--- config.mk ---
export PLATFORM = ihp-sg13g2
export DESIGN_NAME = serial_adder_flat
export DESIGN_NICKNAME = d
export VERILOG_FILES = /design/src/rtl/serial_adder_pkg.sv /design/src/rtl/serial_adder_if.sv /design/src/rtl/half_adder.sv /design/src/rtl/serial_adder_full_adder.sv /design/src/rtl/serial_adder.sv /design/src/flat_wrapper.sv
export SDC_FILE = /design/constraint.sdc
export NUM_CORES = 1
export LEC_CHECK = 0
export BUFFER_PORTS_ARGS = -buffer_cell sg13g2_buf_4
export CAP_MARGIN = 20
export CORE_MARGIN = 24
export CORE_UTILIZATION = 40
export CTS_BUF_LIST = sg13g2_buf_2 sg13g2_buf_4 sg13g2_buf_8
export DETAILED_ROUTE_END_ITERATION = 12
export GPL_TIMING_DRIVEN = 0
export PLACE_DENSITY = 0.64
export SETUP_SLACK_MARGIN = 0.4
export SLEW_MARGIN = 20
export SYNTH_ARGS = -nofsm -noshare
export SYNTH_HDL_FRONTEND = slang
export SYNTH_SLANG_ARGS = --single-unit
--- constraint.sdc ---
create_clock -name CLK -period 1.9 [get_ports CLK]
set_input_delay 0.095 -clock CLK [delete_from_list [all_inputs] [get_ports CLK]]
set_output_delay 0.095 -clock CLK [all_outputs]
set_load 0.02 [all_outputs]
--- src/rtl/serial_adder_pkg.sv ---
// Shared definitions for the adder family: FSM encoding and default operand width.
package adder_pkg;

    localparam logic [1:0] ST_IDLE = 2'd0;
    localparam logic [1:0] ST_RUN  = 2'd1;
    localparam logic [1:0] ST_FIN  = 2'd2;

    localparam int ADD_WIDTH_DEF = 8;

    typedef enum logic [1:0] {
        S_IDLE = ST_IDLE,
        S_RUN  = ST_RUN,
        S_FIN  = ST_FIN
    } adder_state_e;

endpackage

--- src/rtl/serial_adder_if.sv ---
// Request/result bundle of the bit-serial adder, plus the FSM state for observation.
// Handshake: START is a request sampled only while BUSY=0; DONE is a one-cycle
// pulse meaning S/COUT were just updated and remain stable until the next DONE.
interface serial_adder_if #(
    parameter int WIDTH = 8
);
    logic             START;
    logic [WIDTH-1:0] A;
    logic [WIDTH-1:0] B;
    logic             CIN;
    logic             BUSY;
    logic             DONE;
    logic [WIDTH-1:0] S;
    logic             COUT;
    logic [1:0]       dbg_state;

    modport master (
        output START, A, B, CIN,
        input  BUSY, DONE, S, COUT, dbg_state
    );

    modport slave (
        input  START, A, B, CIN,
        output BUSY, DONE, S, COUT, dbg_state
    );
endinterface

--- src/rtl/half_adder.sv ---
// Single-bit half adder, the base cell of the adder family.
module half_adder (
    input  logic A,
    input  logic B,
    output logic S,
    output logic COUT
);
    assign S    = A ^ B;
    assign COUT = A & B;
endmodule

--- src/rtl/serial_adder_full_adder.sv ---
// Full adder composed from two half adders; carries can never both be set.
module full_adder (
    input  logic A,
    input  logic B,
    input  logic CIN,
    output logic S,
    output logic COUT
);
    logic s0;
    logic c0;
    logic c1;

    half_adder u_ha0 (
        .A    (A),
        .B    (B),
        .S    (s0),
        .COUT (c0)
    );

    half_adder u_ha1 (
        .A    (s0),
        .B    (CIN),
        .S    (S),
        .COUT (c1)
    );

    assign COUT = c0 | c1;
endmodule

--- src/rtl/serial_adder.sv ---
// Bit-serial WIDTH-bit adder: one operand bit pair per clock, LSB first,
// result registered on the last RUN edge and announced by a DONE pulse.
module serial_adder
    import adder_pkg::*;
#(
    parameter int WIDTH = ADD_WIDTH_DEF
) (
    input logic           CLK,
    input logic           RST_N,
    serial_adder_if.slave bus
);
    localparam int CW = (WIDTH > 1) ? $clog2(WIDTH) : 1;
    localparam logic [CW-1:0] CNT_LAST = CW'(WIDTH - 1);

    adder_state_e state;
    adder_state_e state_nxt;

    logic [WIDTH-1:0] a_sh;
    logic [WIDTH-1:0] b_sh;
    logic [WIDTH-1:0] sum_sh;
    logic             carry;
    logic [CW-1:0]    cnt;
    logic [WIDTH-1:0] s_q;
    logic             cout_q;

    logic fa_s;
    logic fa_cout;
    logic last_bit;

    full_adder u_fa (
        .A    (a_sh[0]),
        .B    (b_sh[0]),
        .CIN  (carry),
        .S    (fa_s),
        .COUT (fa_cout)
    );

    assign last_bit = (cnt == CNT_LAST);

    always_ff @(posedge CLK or negedge RST_N) begin
        if (!RST_N) begin
            state <= S_IDLE;
        end else begin
            state <= state_nxt;
        end
    end

    always_comb begin
        state_nxt = state;
        case (state)
            S_IDLE:  if (bus.START) state_nxt = S_RUN;
            S_RUN:   if (last_bit)  state_nxt = S_FIN;
            S_FIN:   state_nxt = S_IDLE;
            default: state_nxt = S_IDLE;
        endcase
    end

    // Operands are only captured in IDLE, so input activity while busy is inert.
    always_ff @(posedge CLK or negedge RST_N) begin
        if (!RST_N) begin
            a_sh   <= '0;
            b_sh   <= '0;
            sum_sh <= '0;
            carry  <= 1'b0;
            cnt    <= '0;
            s_q    <= '0;
            cout_q <= 1'b0;
        end else begin
            case (state)
                S_IDLE: begin
                    if (bus.START) begin
                        a_sh   <= bus.A;
                        b_sh   <= bus.B;
                        carry  <= bus.CIN;
                        sum_sh <= '0;
                        cnt    <= '0;
                    end
                end
                S_RUN: begin
                    a_sh   <= a_sh >> 1;
                    b_sh   <= b_sh >> 1;
                    carry  <= fa_cout;
                    sum_sh <= {fa_s, sum_sh[WIDTH-1:1]};
                    cnt    <= cnt + CW'(1);
                    // Publish straight from the adder so S never shows a partial sum.
                    if (last_bit) begin
                        s_q    <= {fa_s, sum_sh[WIDTH-1:1]};
                        cout_q <= fa_cout;
                    end
                end
                default: ;
            endcase
        end
    end

    assign bus.BUSY      = (state != S_IDLE);
    assign bus.DONE      = (state == S_FIN);
    assign bus.S         = s_q;
    assign bus.COUT      = cout_q;
    assign bus.dbg_state = state;

endmodule
--- src/flat_wrapper.sv ---
// flat-port wrapper written by rule: the top's interface ports become plain ports
module serial_adder_flat import adder_pkg::*;
#(
    parameter int WIDTH = ADD_WIDTH_DEF
)
  (CLK, RST_N, bus_START, bus_A, bus_B, bus_CIN, bus_BUSY, bus_DONE, bus_S, bus_COUT, bus_dbg_state);
  serial_adder_if #(.WIDTH(WIDTH)) bus_i ();
  input logic CLK;
  input logic RST_N;
  input wire logic [$bits(bus_i.START)-1:0] bus_START;
  input wire logic [$bits(bus_i.A)-1:0] bus_A;
  input wire logic [$bits(bus_i.B)-1:0] bus_B;
  input wire logic [$bits(bus_i.CIN)-1:0] bus_CIN;
  output wire logic [$bits(bus_i.BUSY)-1:0] bus_BUSY;
  output wire logic [$bits(bus_i.DONE)-1:0] bus_DONE;
  output wire logic [$bits(bus_i.S)-1:0] bus_S;
  output wire logic [$bits(bus_i.COUT)-1:0] bus_COUT;
  output wire logic [$bits(bus_i.dbg_state)-1:0] bus_dbg_state;
  assign bus_i.START = bus_START;
  assign bus_i.A = bus_A;
  assign bus_i.B = bus_B;
  assign bus_i.CIN = bus_CIN;
  assign bus_BUSY = bus_i.BUSY;
  assign bus_DONE = bus_i.DONE;
  assign bus_S = bus_i.S;
  assign bus_COUT = bus_i.COUT;
  assign bus_dbg_state = bus_i.dbg_state;
  serial_adder #(.WIDTH(WIDTH)) u_core (.CLK(CLK), .RST_N(RST_N), .bus(bus_i));
endmodule
After elaboration in Yosys (flattened, before gate mapping):

Index checks and enable logic that the tools add are counted.

* flip-flop bits (word level): 39
* input port bits: 20
* output and inout port bits: 13
* word-level logic and storage cells: 38

* add/sub/neg operators: 1
* equal/unequal tests: 5
* muxes and demuxes: 13
* bitwise logic cells: 5
* reductions and logical operators: 6

Operators by type and width (number)
* 8-bit one-hot mux with 2 select lines: 3
* 8-bit 2-to-1 mux: 3
* 3-bit one-hot mux with 2 select lines: 1
* 2-bit AND reduction: 3
* 2-bit 2-to-1 mux: 2
* 2-bit one-hot mux with 2 select lines: 1
* 2-bit nonzero test: 2
* 3-bit by 1-bit adder with 3-bit output (second input constant): 1
* 3-bit equality test (second input constant): 1
* 3-bit 2-to-1 mux: 1
* 1-bit AND: 2
* 2-bit by 1-bit equality test with 1-bit output (second input constant): 1
* 2-bit equality test (second input constant): 1
* 2-bit zero test: 1
* 2-bit by 1-bit inequality test with 1-bit output (second input constant): 1
* 2-bit inequality test (second input constant): 1
* 1-bit one-hot mux with 2 select lines: 1
* 1-bit bitwise XOR: 2
* 1-bit 2-to-1 mux: 1
* 1-bit bitwise OR: 1

Depth between registers and ports, before layout:

Gate-level depths: netlist (run 1).

* depth after elaboration: 4
* depth in mapped cells: 5
* depth with buffers taken out: 4

Modules after synthesis:

A second synthesis (run 1) with hierarchy kept.

* cell total of the unflattened synthesis: 133
* area, all modules: 3267.7 um^2

By module, submodules not included
* serial_adder: times used 1, cells an instance 128, area each 3211.4 um^2, seq. area each 1861.6 um^2
* half_adder: times used 2, cells an instance 2, area each 23.6 um^2, seq. area each 0.0 um^2
* full_adder: times used 1, cells an instance 1, area each 9.1 um^2, seq. area each 0.0 um^2

Least setup slack after synthesis (run 1):

Ideal clock, no wire load.

* path kind: reg2reg
* start: reg u_core.state[1], in the netlist u_core.bus.dbg_state[1]
* end: reg u_core.b_sh[0]
* setup time: 0.122 ns
* arrival: 0.827 ns
* required time: 1.778 ns
* setup slack: 0.951 ns
* stages on the path, launching flop included: 6
* path buffers: 2
* period minus slack after synthesis: 0.949 ns
* cell sequence: dfrbpq_1 -> nand2b_2 -> buf_8 -> buf_16 -> mux2_1 -> mux2_1

* word-level cells in the longest chain between the ends: 3
* elaborated cells between the ends (all ways): 6
* classes of those cells: 2 x eq/ne; 1 x mux; 3 x reduce/logical

RTL lines
* from (decl): line serial_adder.sv:15 `adder_state_e state;`
* from (signal assigned): line serial_adder.sv:44 `state <= state_nxt;`
* 2-bit by 1-bit equality test with 1-bit output or 2-bit zero test (tied branches): line serial_adder.sv:69 `case (state)`
* 2-bit nonzero test (no line) or 2-bit inequality test (tied branches)
* 2-bit AND reduction (no line)
* to (signal assigned): line serial_adder.sv:73 `b_sh <= bus.B;`
* to (signal assigned): line serial_adder.sv:81 `b_sh <= b_sh >> 1;`
* to (decl): line serial_adder.sv:19 `logic [WIDTH-1:0] b_sh;`

Several ways; a longest one is shown, not always the timed one.
A chain may end at the register's enable or synchronous reset.

Final worst setup path (run 1):

* start: reg u_core.state[1], in the netlist u_core.bus.dbg_state[1]
* end: reg u_core.b_sh[6]

The elaborated chain is that of the path after synthesis.

==> results.md, run 1 <==
* Status: finished clean
* Largest vdd supply drop at 0.00602 V
* Clk root buf: buf_4
* P_leak at 250 nW
* Dpl hpwl at 4280 µm
* Drt first pass iters at 4
* Arrival time at the worst endpoint at 1.44 ns
* Initial antenna violation count at 0
* Core Area at 7420 µm²
* Tap cell count at 0
* First-pass GRT wire length at 8990 µm
* # rows at 22
* Netlist cell types at 22
* Synth-to-layout area growth at 22.0%
* Rel. slew slack at 90.6%
* Final wirelength at 5500 µm
* Reg2reg end: u_core.b_sh[6]$_DFFE_PN0P_
* Final cycle utilization of the critical path at 70.0%
* H-tree depth at 3
* DR WL Metal4 at 68 µm
* Mapped cell area at 3200 µm²
* Post-route ant nets at 0
* Setup violators final at 0
* N_diodes at 0
* Avg WL per Cell at 28.0 µm
* Number of global-route vias before repair at 1317
* Die height at 137 µm
* Clock Tree Buf Depth at 2
* Area of the die at 18900 µm²
* Crit-path max FO at 8
* Setup TNS at 0 ns
* CP required at 2.01 ns
* Worst R2R Path Depth at 7
* Register area share after synthesis at 58.3%
* Clk Latency, worst-skew pair at 0.22 ns
* Routability Congestion at 0.492
* Syn_nets at 160
* Max Cap Violations at 0
* Initial Util at 43.0%
* Synth Area per Inst at 22.8 µm²
* WL Metal2 at 3160 µm
* Total Routing Usage GR at 4.32%
* Hold Path Cell Cnt at 3
* Pre-CTS worst setup slack at 0.533 ns
* Max-slew violations at 0
* CTS tree: built
* Clk slew on worst S/H paths at 0.04 ns
* YS warnings at 1
* Fmax at 752 MHz
* Post-CTS Setup Bufs at 0
* Setup crit end kind: register
* DR vias/cell at 5.96
* Synthesized instance count at 140
* Hold Crit Class: in2reg
* Hold_sp: bus_B[7]
* I/O pin cnt at 33
* Vias at 1168
* DRT iter0 DRCs at 67
* Post_cts resized at 0
* Worst Slack Setup Final at 0.571 ns
* Kind of critical path: reg2reg
* Final Hold Viols at 0
* Yosys reg bits at 38
* Post-layout min period at 1.33 ns
* Hold path endpoint: u_core.b_sh[7]$_DFFE_PN0P_
* Quantity of I/O buffers inserted on ports at 32
* Net count, final at 216
* RR Startpoint: u_core.bus.dbg_state[1]$_DFFE_PN0P_
* Num Clock Sinks at 38
* GRT overflow at 0
* CTS buffer count at 9
* Largest net degree at the start of global routing at 9
* Slew @ Worst Pin at 0.237 ns
* Unrepaired setup endpoints after global routing: false
* Share of cells above drive strength 1 at 25.5%
* Pwr dens at 713 nW/µm²
* R2r setup slk at 0.57 ns
* Clock skew at 0.00315 ns
* Max-fanout violation count at 0
* CP Launch Type: register
* Hold Buf Count CTS at 0
* Worst hold slack at 0.0430 ns
* DRC violations left at 0
* DIE WIDTH at 137 µm
* Metal3 WL at 2270 µm
-- through the flow --
step / std cells / power, mW / instance area [µm²] / util [%]
after CTS: 196 / 2.80 / 3900 / 52.5
after floorplan: 140 / 2.15 / 3200 / -
after global routing: 196 / 2.93 / 3900 / 52.5
after global placement: 172 / 2.39 / 3660 / 49.3
final: 196 / 2.78 / 3900 / 52.5
after detailed placement: 185 / 2.44 / 3750 / 50.6
-- metal layers --
layer / GRT usage [%] / vias up / share of wire (%)
Metal4: 0.0240 / 0 / 1.2
Metal2: 11.4 / 529 / 57
Metal5: 0 / - / 0
Metal1: - / 627 / -
Metal3: 6.46 / 12 / 41
-- layout make-up --
| cell class | count | area [µm²] |
|---|---|---|
| Inverter | 7 | 43.5 |
| Buffer | 7 | 138 |
| Clock inverter | 2 | 10.9 |
| Multi-Input combinational cell | 88 | 1160 |
| Clock buffer | 9 | 131 |
| Sequential cell | 38 | 1860 |
| Timing Repair Buffer | 45 | 559 |
| Fill cell | 396 | 3530 |
-- sequential cells by signal (all words and copies together) (netlist names) --
signal,cells
u_core.a_sh,8
u_core.b_sh,8
u_core.bus.COUT,1
u_core.bus.S,8
u_core.bus.dbg_state,2
u_core.carry,1
u_core.cnt,3
u_core.sum_sh,7
-- placed cells by master (no fill, tap or decap), types with 4 or more instances in the layout --
cell      synthesis  routed
or2_1             4       4
dfrbpq_1         38      38
inv_1             6       8
o21ai_1          14      14
nor2b_1           4       4
nand3_1           9       9
mux2_1           39      39
buf_4             2      43
buf_1             1      14
nand2_1           7       6
-- worst max path at each step --
stage | depth (start not counted) | from | end
after global routing | 7 | u_core.bus.dbg_state[1]$_DFFE_PN0P_ | u_core.b_sh[6]$_DFFE_PN0P_
after detailed placement | 6 | u_core.bus.dbg_state[1]$_DFFE_PN0P_ | u_core.sum_sh[6]$_DFFE_PN0P_
after CTS | 6 | u_core.bus.dbg_state[1]$_DFFE_PN0P_ | u_core.sum_sh[6]$_DFFE_PN0P_
after floorplan | 5 | u_core.bus.dbg_state[1]$_DFFE_PN0P_ | u_core.b_sh[0]$_DFFE_PN0P_
after global placement | 5 | u_core.bus.dbg_state[1]$_DFFE_PN0P_ | u_core.b_sh[4]$_DFFE_PN0P_
final | 7 | u_core.bus.dbg_state[1]$_DFFE_PN0P_ | u_core.b_sh[6]$_DFFE_PN0P_
-- report_power, final --
part	internal [mW]	switching, mW
clock	0.176	0.175
sequential	1.50	0.129
combinational	0.465	0.340
-- cells in the mapped netlist --
library cell	count	area, µm²
nand2b_1	1	9.07
buf_16	1	45.4
or2_1	4	36.3
xnor2_1	1	14.5
a21oi_1	2	18.1
nand3_1	9	81.6
buf_1	1	7.26
dfrbpq_1	38	1860
and2_1	1	9.07
mux2_1	39	708
nor2_1	3	21.8
inv_4	1	10.9
o21ai_1	14	127
buf_4	2	29.0
nand2_1	7	50.8
a22oi_1	1	10.8
nand2b_2	1	14.5
xor2_1	1	14.5
buf_2	1	9.07
inv_1	6	32.7
buf_8	2	47.2
nor2b_1	4	36.3
-- worst max-delay path, cell delays in order (launching register included) --
cell      delay, ns
dfrbpq_1       0.21
buf_1          0.18
nand2b_2       0.14
buf_8          0.08
buf_16         0.07
buf_1          0.20
mux2_1         0.21
mux2_1         0.11
-- kinds of logic (layout without fill, tap and decap cells) --
family,Yosys count,in the layout,share of synthesized area (%)
DFF,38,38,58.3
and+or+nand+nor,30,30,8.12
xor gates and xnor gates,2,2,0.909
muxes,39,39,22.1
buffers and inverters,14,70,5.68
AOI/OAI and AO/OA,17,17,4.88
(Power assumes the default switching activity.)
==> run 2, diff against run 1 <==
ABC_AREA = 1   (was unset)
PLACE_DENSITY = 0.67   (was 0.64)
clock period = 1.1 ns   (was 1.9 ns; I/O delays follow)
==> results.md, run 2 <==
* RR Startpoint: u_core.bus.dbg_state[1]$_DFFE_PN0P_
* Pwr dens at 1290 nW/µm²
* DR vias/cell at 5.49
* Fmax at 1020 MHz
* Final cycle utilization of the critical path at 88.8%
* Area contributors post-synth: dfrbpq_1, nand2_1, o21ai_1
* Final Hold Viols at 0
* Rel. slew slack at 90.7%
* First-pass GRT wire length at 10500 µm
* # rows at 22
* Synth top area share at 60.7%
* Die height at 136 µm
* DRT iter0 DRCs at 102
* Synth-to-layout area growth at 53.3%
* CP required at 1.19 ns
* GRT overflow at 0
* Post-route ant nets at 0
* H-tree depth at 3
* Num Clock Sinks at 38
* Setup crit end kind: register
* Area leader, netlist: dfrbpq_1
* I/O pin cnt at 33
* Most numerous cell in the Yosys netlist: nand2_1
* Max-slew violations at 0
* Synth Area per Inst at 16.2 µm²
* Sequential cell area at 1870 µm²
* Hold Crit Class: in2reg
* CP Launch Type: register
* CTS tree: built
* YS warnings at 1
* Netlist cell types at 14
* Arrival time at the worst endpoint at 1.07 ns
* Core Area at 7260 µm²
* Most common library cells after synthesis: nand2_1, dfrbpq_1, o21ai_1
* Share of cells above drive strength 1 at 39.1%
* Status: finished clean
* Clk root buf: buf_4
* Pwr Total at 6.07 mW
* Area of the die at 18400 µm²
* Vias at 1586
* Max-fanout violation count at 0
* Max Cap Violations at 0
* Total Routing Usage GR at 5.23%
* Net count, final at 305
* Dpl hpwl at 4420 µm
* Post-layout min period at 0.977 ns
* Initial Util at 42.2%
* Clock skew at 0.00318 ns
* Syn_nets at 209
* Largest net degree at the start of global routing at 9
* Top FF cell, synth: dfrbpq_1
* Slew @ Worst Pin at 0.233 ns
* DIE WIDTH at 136 µm
* Most frequent cells in the layout: buf_4, nand2_1, dfrbpq_1
* Yosys reg bits at 38
* Register area share after synthesis at 60.7%
* Placed Area at 3700 µm²
* DRC violations left at 0
* Worst hold slack at 0.0522 ns
* Setup violators final at 0
* Largest vdd supply drop at 0.0142 V
* Mapped cell area at 3070 µm²
* Number of global-route vias before repair at 1657
* Final Cell Area at 4700 µm²
* Clk slew on worst S/H paths at 0.04 ns
* Tap cell count at 0
* Kind of critical path: reg2reg
* Synthesized instance count at 189
* Avg WL per Cell at 23.8 µm
* Final wirelength at 6890 µm
* Quantity of I/O buffers inserted on ports at 32
* Reg2reg end: u_core.bus.S[4]$_DFFE_PN0P_
* Initial antenna violation count at 0
* Routability Congestion at 0.461
* Area of the multi-input gates at 1100 µm²
* Post-Layout Cell Count at 289
* Commonest non-fill, non-tap cell in the layout: buf_4
* P_leak at 207 nW
* Clock Tree Buf Depth at 2
* N_diodes at 0
* Fill cells at 338
* Clk Latency, worst-skew pair at 0.23 ns
* Total placed cells including tap cells at 236
* CTS buffer count at 9
* Drt first pass iters at 4
* Worst Setup EP: u_core.bus.S[4]$_DFFE_PN0P_
* Unrepaired setup endpoints after global routing: true
* Worst R2R Path Depth at 9
* R2r setup slk at 0.12 ns
* Crit-path max FO at 8
* Crit. Startpoint: u_core.bus.dbg_state[1]$_DFFE_PN0P_
==> run 2: cells by family (layout without fill, tap and decap cells) <==
logic type,Yosys count,in the layout,synth area share [%]
flip-flops,38,38,60.7
AND/OR/NAND/NOR,74,74,18.3
AO/OA/AOI/OAI,50,50,14.8
buffers and inverters,27,127,6.21
==> run 2: stage by stage <==
stage,TNS (ns),utilization [%],worst slack [ns]
2_1_floorplan,0,-,0.250
3_3_place_gp,0,49.4,0.121
3_5_place_dp,-0.717,50.9,-0.158
4_1_cts,0,62.6,0.168
5_1_grt,0,64.7,0.0810
6_report,0,64.7,0.123
==> run 2: worst min path at each step <==
stage / start / to / slack [ns] / cells past startpoint
2_1_floorplan: RST_N / u_core.a_sh[0]$_DFFE_PN0P_ / 0.15 / 0
3_3_place_gp: bus_B[7] / u_core.b_sh[7]$_DFFE_PN0P_ / 0.23 / 3
3_5_place_dp: bus_A[7] / u_core.a_sh[7]$_DFFE_PN0P_ / 0.23 / 3
4_1_cts: bus_A[5] / u_core.a_sh[5]$_DFFE_PN0P_ / 0.04 / 3
5_1_grt: bus_B[5] / u_core.b_sh[5]$_DFFE_PN0P_ / 0.04 / 3
6_report: bus_B[4] / u_core.b_sh[4]$_DFFE_PN0P_ / 0.05 / 3
==> run 2: critical path, stage by stage (launching register included) <==
cell and delay (ns):
dfrbpq_2 0.20, inv_4 0.03, nand2_2 0.07, buf_8 0.09, nor2_2 0.08, buf_8 0.11, inv_8 0.03, buf_16 0.07
buf_16 0.07, o21ai_1 0.09
==> run 2: power by group <==
part	switching, mW	internal [mW]
Clock	0.326	0.374
Combinational	1.10	1.24
Sequential	0.253	2.77
Total	1.68	4.39
==> run 2: area by class of cell <==
class                   count  share of cell area [%]
flip-flops and latches     38                    39.8
clock buffers              13                    3.55
plain buffers               7                    3.05
clock inverters             2                   0.232
repair buffers             85                    26.9
inverters                  20                    3.01
multi-input cells         124                    23.5
==> run 2: routing by layer <==
layer   GRT usage (%)  wire length [µm]  share of wire, %
Metal2           14.1              3800                55
Metal3           7.46              2760                40
Metal4          0.204               324               4.7
Metal5              0                 4             0.058
==> run 2: repair_timing <==
item	in CTS	in global routing
pin swaps	11	7
setup endpoints to repair	40	42
setup buffers	30	6
hold buffers	2	0
gates resized for setup	71	12
endpoints found under the hold margin	2	0
==> run 3, diff against run 2 <==
SETUP_SLACK_MARGIN = unset   (was 0.4)
==> results.md, run 3 (synthesized netlist as in run 2, its figures left out) <==
* Status: finished clean
* Net count, final at 269
* Tap cell count at 0
* Final Cell Area at 3850 µm²
* Largest net degree at the start of global routing at 9
* # rows at 22
* Post-route ant nets at 0
* Max-fanout violation count at 0
* Placed Area at 3640 µm²
* Clk slew on worst S/H paths at 0.04 ns
* R2r setup slk at 0.06 ns
* Dpl hpwl at 4360 µm
* Die height at 136 µm
* Largest vdd supply drop at 0.0123 V
* Final Hold Viols at 0
* Fmax at 963 MHz
* Worst path slowest cell: dfrbpq_2
* Clock skew at 0.00508 ns
* Quantity of I/O buffers inserted on ports at 32
* Pwr dens at 1310 nW/µm²
* WL Metal2 at 3170 µm
* Worst R2R Path Depth at 9
* Area of the die at 18400 µm²
* Drt first pass iters at 4
* CP cell instances: inv_4, nand2_2, buf_4, nor2_2, buf_8, inv_4, buf_8, buf_2, o21ai_1
* Reg2reg end: u_core.bus.S[2]$_DFFE_PN0P_
* I/O pin cnt at 33
* Clock Tree Buf Depth at 2
* Crit-path max FO at 8
* Final wirelength at 5590 µm
* Setup violators final at 0
* Rel. slew slack at 90.5%
* DIE WIDTH at 136 µm
* CTS buffer count at 9
* DRT iter0 DRCs at 48
* Synth-to-layout area growth at 25.6%
* CTS tree: built
* Kind of critical path: reg2reg
* Initial antenna violation count at 0
* Share of cells above drive strength 1 at 23.3%
* Max Cap Violations at 0
* Clk Latency, worst-skew pair at 0.22 ns
* Slew @ Worst Pin at 0.237 ns
* Arrival time at the worst endpoint at 1.13 ns
* DR vias/cell at 5.51
* Final cycle utilization of the critical path at 94.4%
* CP Launch Type: register
* Core Area at 7260 µm²
* Initial Util at 42.2%
* DRC violations left at 0
* Total Routing Usage GR at 4.47%
* Setup TNS at 0 ns
* Commonest non-fill, non-tap cell in the layout: nand2_1
* GRT overflow at 0
* Setup crit end kind: register
* Most frequent cells in the layout: nand2_1, buf_4, dfrbpq_1
* H-tree depth at 3
* N_diodes at 0
* Max incr delay on CP at 0.21 ns
* P_leak at 238 nW
* Post-CTS Setup Bufs at 0
* DR WL Metal4 at 17 µm
* Avg WL per Cell at 22.5 µm
* RR Startpoint: u_core.bus.dbg_state[1]$_DFFE_PN0P_
* Routability Congestion at 0.461
* Final Core Density at 53.0%
* Hold Path Cell Cnt at 3
* Num Clock Sinks at 38
* CP required at 1.19 ns
* Post-layout min period at 1.04 ns
* Clk root buf: buf_4
* Max-slew violations at 0
* Metal3 WL at 2410 µm
* Hold_sp: bus_B[5]
* Number of global-route vias before repair at 1493
* Hold Crit Class: in2reg
* Vias at 1373
* Hold path endpoint: u_core.b_sh[5]$_DFFE_PN0P_
* First-pass GRT wire length at 8880 µm
[run 3: changes by cell type in the layout (fill, tap and decap cells not counted), moves of 8 or more]
cell	delta
buf_1	-12
buf_2	-10
buf_8	-16
nand2_1	+8
nand2_2	-8
nor2_1	+13
nor2_2	-13
[run 3: worst max path at each step]
| stage | startpoint | endpoint | slack, ns | cells past startpoint |
|---|---|---|---|---|
| finish | u_core.bus.dbg_state[1]$_DFFE_PN0P_ | u_core.bus.S[2]$_DFFE_PN0P_ | 0.06 | 9 |
| global route | u_core.bus.dbg_state[1]$_DFFE_PN0P_ | u_core.bus.S[2]$_DFFE_PN0P_ | -0.004 | 9 |
| CTS | u_core.bus.dbg_state[1]$_DFFE_PN0P_ | u_core.bus.S[2]$_DFFE_PN0P_ | 0.02 | 9 |
| detailed placement | u_core.bus.dbg_state[1]$_DFFE_PN0P_ | u_core.bus.S[2]$_DFFE_PN0P_ | -0.16 | 10 |
| global placement | u_core.bus.dbg_state[0]$_DFFE_PN0P_ | u_core.bus.S[2]$_DFFE_PN0P_ | 0.11 | 5 |
| floorplan | u_core.bus.dbg_state[0]$_DFFE_PN0P_ | u_core.bus.S[1]$_DFFE_PN0P_ | 0.20 | 6 |
[run 3: final cells by class]
type                            instances  area [µm²]
Fill cell                             410        3410
Multi-Input combinational cell        124        1020
Sequential cell                        38        1870
Clock inverter                          2        10.9
Timing Repair Buffer                   49         635
Clock buffer                            9         131
Inverter                               20         120
Buffer                                  7        70.8
[run 3: metrics by stage]
step                      power [mW]  std cells  hold WS, ns  setup slack [ns]
final                           5.06        249       0.0534            0.0617
after global placement          4.34        221        0.230             0.109
after floorplan                 3.83        189        0.152             0.199
after detailed placement        4.44        236        0.234            -0.162
after CTS                       5.07        249       0.0437            0.0183
after global routing            5.36        249       0.0334          -0.00416
[run 3: worst max-delay path, delay by kind of cell, from the launching register on]
kind	cells	cell delay (ns)
simple gates	2	0.15
buf+inv	6	0.46
flops	1	0.21
compound gates	1	0.09
[run 3: repair_timing]
action                                  CTS  global route
gates resized for setup                   6             5
endpoints found under the hold margin     2             0
endpoints found under the setup margin   23            21
hold buffers                              2             0
[run 3: metal layers]
layer   global-route usage, %  share of wire, %
Metal2                   11.4                57
Metal3                   6.97                43
Metal4                      0              0.30
Metal5                      0                 0
[run 3: power breakdown]
part	total, mW	internal (mW)	switching (mW)
clock	0.612	0.305	0.307
combinational	1.46	0.636	0.822
sequential	2.99	2.76	0.226
